<file path="src/rtl/frac_mc.sv">
// frac_mc: eighth-pel bilinear motion-compensation interpolator.
// Takes a fractional MV (fx, fy) per block and turns ROWS+1 integer-pel reference rows
// (9 pixels each) into ROWS predicted rows of 8 pixels, one row per accepted input row.
module frac_mc #(
  parameter int unsigned ROWS = 8
) (
  input  logic        clk,
  input  logic        reset,
  input  logic        start,
  input  logic [2:0]  mvx,
  input  logic [2:0]  mvy,
  input  logic [71:0] ref_pix,
  input  logic        in_valid,
  output logic [63:0] pred_pix,
  output logic        out_valid,
  output logic        last,
  output logic        busy
);

  typedef enum logic [1:0] {
    StIdle,
    StPrime,
    StStream
  } state_e;

  state_e      state_q, state_d;
  logic [2:0]  fx_q, fx_d;
  logic [2:0]  fy_q, fy_d;
  logic [7:0]  cnt_q, cnt_d;
  logic [10:0] hprev_q [8];
  logic [10:0] hprev_d [8];
  logic [63:0] pred_q, pred_d;
  logic        out_valid_q, out_valid_d;
  logic        last_q, last_d;

  // Filter weights: (8 - frac) and frac, both fit in 4 bits.
  logic [3:0]  wx0, wy0;
  logic [10:0] hcur [8];
  logic [13:0] vsum [8];
  logic [63:0] vrow;
  logic        row_last;

  assign wx0      = 4'd8 - {1'b0, fx_q};
  assign wy0      = 4'd8 - {1'b0, fy_q};
  assign row_last = (cnt_q == 8'(ROWS - 1));

  // Horizontal filter of the incoming row; max (8*255) = 2040 fits 11 bits.
  always_comb begin
    for (int i = 0; i < 8; i++) begin
      hcur[i] = 11'(wx0) * 11'(ref_pix[8*i +: 8])
              + 11'(fx_q) * 11'(ref_pix[8*i+8 +: 8]);
    end
  end

  // Vertical blend with rounding; max 8*2040+32 = 16352 fits 14 bits, result <= 255.
  always_comb begin
    vrow = '0;
    for (int i = 0; i < 8; i++) begin
      vsum[i] = 14'(wy0) * 14'(hprev_q[i]) + 14'(fy_q) * 14'(hcur[i]) + 14'd32;
      vrow[8*i +: 8] = 8'(vsum[i] >> 6);
    end
  end

  // State register.
  always_ff @(posedge clk) begin
    if (reset) begin
      state_q <= StIdle;
    end else begin
      state_q <= state_d;
    end
  end

  // Next-state logic: start only matters in idle, in_valid low simply stalls.
  always_comb begin
    state_d = state_q;
    unique case (state_q)
      StIdle:   if (start) state_d = StPrime;
      StPrime:  if (in_valid) state_d = StStream;
      StStream: if (in_valid && row_last) state_d = StIdle;
      default:  state_d = StIdle;
    endcase
  end

  // Datapath next-state: MV latch, Hprev pipeline, row counter and registered outputs.
  always_comb begin
    fx_d        = fx_q;
    fy_d        = fy_q;
    cnt_d       = cnt_q;
    hprev_d     = hprev_q;
    pred_d      = pred_q;
    out_valid_d = 1'b0;
    last_d      = 1'b0;
    unique case (state_q)
      StIdle: begin
        if (start) begin
          fx_d  = mvx;
          fy_d  = mvy;
          cnt_d = '0;
        end
      end
      StPrime: begin
        if (in_valid) begin
          hprev_d = hcur;
        end
      end
      StStream: begin
        if (in_valid) begin
          pred_d      = vrow;
          out_valid_d = 1'b1;
          last_d      = row_last;
          hprev_d     = hcur;
          cnt_d       = row_last ? 8'd0 : cnt_q + 8'd1;
        end
      end
      default: ;
    endcase
  end

  // Datapath registers; reset clears everything so an aborted block leaves no trace.
  always_ff @(posedge clk) begin
    if (reset) begin
      fx_q        <= '0;
      fy_q        <= '0;
      cnt_q       <= '0;
      pred_q      <= '0;
      out_valid_q <= 1'b0;
      last_q      <= 1'b0;
      for (int i = 0; i < 8; i++) begin
        hprev_q[i] <= '0;
      end
    end else begin
      fx_q        <= fx_d;
      fy_q        <= fy_d;
      cnt_q       <= cnt_d;
      pred_q      <= pred_d;
      out_valid_q <= out_valid_d;
      last_q      <= last_d;
      hprev_q     <= hprev_d;
    end
  end

  // Outputs: busy falls together with the final row's last pulse.
  always_comb begin
    pred_pix  = pred_q;
    out_valid = out_valid_q;
    last      = last_q;
    busy      = (state_q != StIdle);
  end

endmodule

</file>
<file path="config.mk">
export PLATFORM = asap7
export DESIGN_NAME = frac_mc
export DESIGN_NICKNAME = d
export VERILOG_FILES = /design/src/rtl/frac_mc.sv
export SDC_FILE = /design/constraint.sdc
export NUM_CORES = 2
export LEC_CHECK = 0
export ABC_AREA = 1
export BUFFER_PORTS_ARGS = -buffer_cell BUFx2_ASAP7_75t_R
export CAP_MARGIN = 40
export CORE_ASPECT_RATIO = 2
export CORE_UTILIZATION = 55
export CORNER = BC
export DETAILED_ROUTE_END_ITERATION = 10
export PLACE_DENSITY_LB_ADDON = 0.05
export SYNTH_ARGS = -nofsm -noshare
export SYNTH_HDL_FRONTEND = slang
export SYNTH_SLANG_ARGS = --single-unit
export TNS_END_PERCENT = 100
</file>
<file path="constraint.sdc">
# times in ps, capacitances in fF
create_clock -name clk -period 970 [get_ports clk]
set_input_delay 48.5 -clock clk [delete_from_list [all_inputs] [get_ports clk]]
set_output_delay 48.5 -clock clk [all_outputs]
set_load 1 [all_outputs]
</file>
# == After elaboration in Yosys (flattened, before gate mapping) ==
# Index checks and enable logic that the tools add are counted.
# word_totals
regBits,170
output_inout_bits,67
inputBits,82
word_cells,104
# op_classes
multipliers,32
reduce_logical,12
add_sub_neg,27
n_bitwise,2
n_mux,9
n_eq_ne,7
# op_table
op,count
$add A14 B14 Y14,8
$add A14 B6 Y14 const B,8
$mul A3 B11 Y14,8
$mul A4 B11 Y14,8
$add A11 B11 Y11,8
$mul A3 B8 Y11,8
$mul A4 B8 Y11,8
$mux W8,3
$pmux W8 S2,1
$add A8 B1 Y8 const B,1
$eq A8 B3 Y1 const B,1
$ne A2 B2 Y1 const B,4
$sub A4 B3 Y4 const A,2
$mux W2,3
$pmux W2 S3,1
$reduce_and A2 Y1,3
$reduce_and A3 Y1,2
$reduce_bool A2 Y1,2
$reduce_or A2 Y1,2
$reduce_or A3 Y1,1
$eq A2 B1 Y1 const B,1
$eq A2 B2 Y1 const B,1
$logic_not A2 Y1,1
$not A1 Y1,2
other kinds (2),2

# == Longest topological paths before layout ==
# depth
ltp_word,6
mapped_depth,44
ltp_nobuf,41

# == Worst setup path before layout ==
# OpenSTA, ideal clock, no wires.
# synth_path
path_kind,register to register
from,register fx_q[0]
to,"register pred_q[55], in the netlist pred_pix[55]"
arrival_time_ps,889.2
stages_incl_launch_ff,41
path_buffers,4
required_time_ps,954.8
setup_slack_ps,65.6
synth_period_minus_slack_ps,904.4
setup_time_ps,15.2
path_cell_list,DFFHQNx1 > BUFx12f > NAND2x2 > NAND2x2 > NAND2x2 > BUFx3 > BUFx2 > BUFx2 > NAND2x1 > XOR2x2 > FAx1 > INVx1 > NAND3x2 > AOI21x1 > NOR2x1 > INVx1 > FAx1 > NOR2x1 > (+5 left out) > OAI21x1 > FAx1 > INVx1 > OA211x2 > OA21x2 > FAx1 > INVx1 > FAx1 > INVx1 > FAx1 > OA211x2 > NOR2x1 > NAND2x1 > OA21x2 > OAI21x1 > INVx1 > NAND2x1 > AOI21x1
# synth_via
elab_chain_cells,6
elab_cells_between_ends,7
classes_between,add/sub (4); mul (3)
# synth_rtl
element,line_no,text
"start, declared",27,"logic [2:0] fx_q, fx_d;"
"start signal, assigned",122,fx_q <= '0;
"start signal, assigned",132,fx_q <= fx_d;
$sub A4 B3 Y4,43,"assign wx0 = 4'd8 - {1'b0, fx_q};"
$mul A4 B8 Y11,50,hcur[i] = 11'(wx0) * 11'(ref_pix[8*i +: 8])
$add A11 B11 Y11 (*),51,+ 11'(fx_q) * 11'(ref_pix[8*i+8 +: 8]);
$mul A3 B11 Y14 (*),59,vsum[i] = 14'(wy0) * 14'(hprev_q[i]) + 14'(fy_q) * 14'(hcur[i]) + 14'd32;
$add A14 B14 Y14 (*),59,
$add A14 B6 Y14 (*),59,
"end signal, assigned",135,pred_q <= pred_d;
"end, declared",32,"logic [63:0] pred_q, pred_d;"
# Every way passes the cells marked *; elsewhere a longest branch is shown, timed or not.
# A chain may end at the register's enable or synchronous reset.

# == Worst setup path in the final report ==
# layout_path
from,register fx_q[1]
to,"register pred_q[14], in the netlist pred_pix[14]"
# Same word-level chain as after synthesis.

==> metrics <==
Longest Clk Path Bufs 2; Crit Path Class flop to flop; H-tree depth 4; Area Overhead vs Synth 3.76%; adder-cell share of the synthesized area between 15 and 20%; Leakage Power between 0.4 and 0.5 uW; total nets after synthesis roughly 5600; worst-path fanout max 55; CP Data Required Time around 1000 ps; DRT antenna net count 0; hold depth 2; Post-synth ARST share 0%; mapped cell area 553 um2; R2R Setup Slk about 42 ps; Vias/cell between 7 and 8; R2R Path Start fx_q[1]; Hold-fix buffers, CTS 0; ys flop type DFFHQNx1; Finish-stage setup viols 0; Final Cycle Share between 90% and 100%; sum of negative setup slack 0 ps; Setup crit end kind flop; xor-xnor portion of the synthesized cell area 13.9%; PwrDens approximately 11000 mW/mm2; CTS tree done; Site Rows about 170; sequential fraction of the synthesis area under 10%; GRT overflow 0; clock skew around 12 ps; vias in the first global route approximately 38000; DP Worst Slack around 45 ps; unrepaired setup endpoints after global routing no; height of the chip 46.9 um; cell count after synthesis 5130; crit-path max cell delay between 80 and 90 ps; initial core utilization around 56%; DRC viols 0; Hold Crit Start mvx[0]; Cell variety after synth 44; pin count of the biggest net entering global routing 66; Cell Area, Placed ~560 um2; core area approximately 1000 um2; nets@finish between 5000 and 6000; slowest stage cell on the critical path FAx1; post-synthesis compound-gate area fraction roughly 22%; max cap viols 0; f_max 1080 MHz; most common cell after layout, fill and taps aside INVx1; Synth Register Bits 170; Die X around 24 um; postcts setup bufs 0; final hold vios 0; CTS resizes 0; All-Layer GR Usage approximately 13%; GPL Wtd Cong between 0.5 and 0.6; status completed; Rel. slew slack 37.0%; first-pass GRT wire length 19500 um; Hold EP fx_q[0]; First-pass DRT Iterations 5; final worst path period need 928 ps; FF-to-FF path depth 34; final slew viol count 0; Worst EP arrival 983 ps; Worst Hold Class input pin to flop; most frequent cells in the layout INVx1, NOR2x1, FAx1, XOR2x2, NAND2x1; Routed WL 12300 um; Ant. Diodes 0; largest family of logic cells by synthesized area simple AND/OR/NAND/NOR gates; share of post-route cells with drive strength above 1 between 20% and 30%; Die Area 0.00114 mm2; clock root cell BUFx16f; setup ws final 42.5 ps; clock latency on the worst-skew pair 63 ps; filler cell count in the final layout between 5000 and 6000; slew of the pin with the lowest slew margin 201 ps; Clk pin slew, worst setup/hold paths approximately 12 ps; reg2reg end pred_pix[14]; synthesized area per cell 0.108 um2; dpl hpwl between 10000 and 15000 um; fin area about 570 um2; Avg WL per Cell 2.24 um; Synth warnings 1; I/O Buffers roughly 150; CTS sink count 170; I/O Pins roughly 150; CP Launch Type flop; Initial DRC Count between 600 and 700; VDD IR max between 3000 and 4000 uV; Vias 39264; Num CTS Buffers 17; Simple-Gate Fraction of Synth Area between 20% and 30%
[synthesized netlist by cell type, types with 3 or more instances]
master | instances | share of area, %
AND2x2 | 293 | 4.6
AND3x1 | 155 | 2.4
AO21x1 | 193 | 3.1
AO221x1 | 11 | 0.29
AO22x1 | 133 | 3.2
AO32x1 | 69 | 1.5
AOI211x1 | 3 | 0.095
AOI21x1 | 299 | 6.3
AOI22x1 | 6 | 0.16
BUFx2 | 178 | 2.3
BUFx3 | 3 | 0.047
BUFx6f | 6 | 0.16
DFFHQNx1 | 170 | 9.0
FAx1 | 434 | 16
INVx1 | 1130 | 8.9
INVx2 | 17 | 0.18
INVx3 | 4 | 0.053
MAJx2 | 28 | 0.66
NAND2x1 | 344 | 5.4
NAND2x2 | 10 | 0.26
NAND3x1 | 59 | 1.7
NAND3x2 | 3 | 0.16
NOR2x1 | 616 | 9.7
NOR2x2 | 8 | 0.21
NOR3x1 | 29 | 0.84
OA211x2 | 31 | 0.65
OA21x2 | 207 | 3.8
OAI21x1 | 162 | 3.4
OR2x2 | 20 | 0.32
OR3x1 | 10 | 0.16
OR4x1 | 5 | 0.092
XNOR2x2 | 85 | 2.5
XOR2x2 | 393 | 11
[stage by stage]
stage	cells	power [uW]	hold WS (ps)	utilization (%)
after CTS	5496	6520	3.79	57.7
after detailed placement	5465	6120	36.3	56.7
after floorplan	5130	5580	35.1	-
after global placement	5464	6080	36.1	56.6
after global routing	5496	6790	6.55	57.7
final	5496	6490	10.6	57.7
[area by class of cell]
class,instances,area (um2),share of cell area (%)
clock buffers,19,7.99,1.39
flip-flops and latches,170,49.7,8.65
clock inverters,12,2.08,0.363
repair buffers,196,15.7,2.73
inverters,1153,51.0,8.88
well taps,330,9.62,1.68
multi-input cells,3616,438,76.3
[per-layer routing]
layer  routed length [um]  global-route usage, %  part of all wire, %
M6                      0                      0                    0
M2                   4190                   28.4                   34
M7                      4                 0.0239                0.032
M3                   7040                   31.6                   57
M4                    880                   1.95                  7.1
M5                    203                   2.01                  1.6
[flip-flops by register name, indices dropped and copies added, names as in the netlist]
signal / count
pred_pix: 64
out_valid: 1
state_q: 2
fy_q: 3
cnt_q: 8
last: 1
hprev_q: 88
fx_q: 3
[power by group]
group,switching [uW],internal (uW),total [uW]
Sequential,41.5,345,387
Clock,139,263,402
Combinational,3350,2350,5700
Total,3530,2960,6490
[worst max-delay path, delay by kind of cell, from the launching register on]
family / cells / cell delay, ps
AOI/OAI and AO/OA: 5 / 94
xor gates and xnor gates: 4 / 108
adders and majority gates: 7 / 317
buffers and inverters: 8 / 125
DFF: 1 / 57
and+or+nand+nor: 10 / 181
[how the worst max path moves through the flow]
stage                        from            to  slack [ps]  cells after the start
after global placement    fx_q[1]  pred_pix[14]          50                     36
after detailed placement  fx_q[1]  pred_pix[14]          45                     36
final                     fx_q[1]  pred_pix[14]          42                     34
after floorplan           fx_q[0]  pred_pix[55]          66                     40
after global routing      fx_q[1]  pred_pix[63]           5                     38
after CTS                 fx_q[1]  pred_pix[14]          57                     36
[cells by family after synthesis]
kind of cell	Yosys count
xor gates and xnor gates	481
and+or+nand+nor	1556
DFF	170
buffers and inverters	1344
adders and majority gates	462
AOI/OAI and AO/OA	1117
No activity file was read; power rests on OpenSTA's default activity.
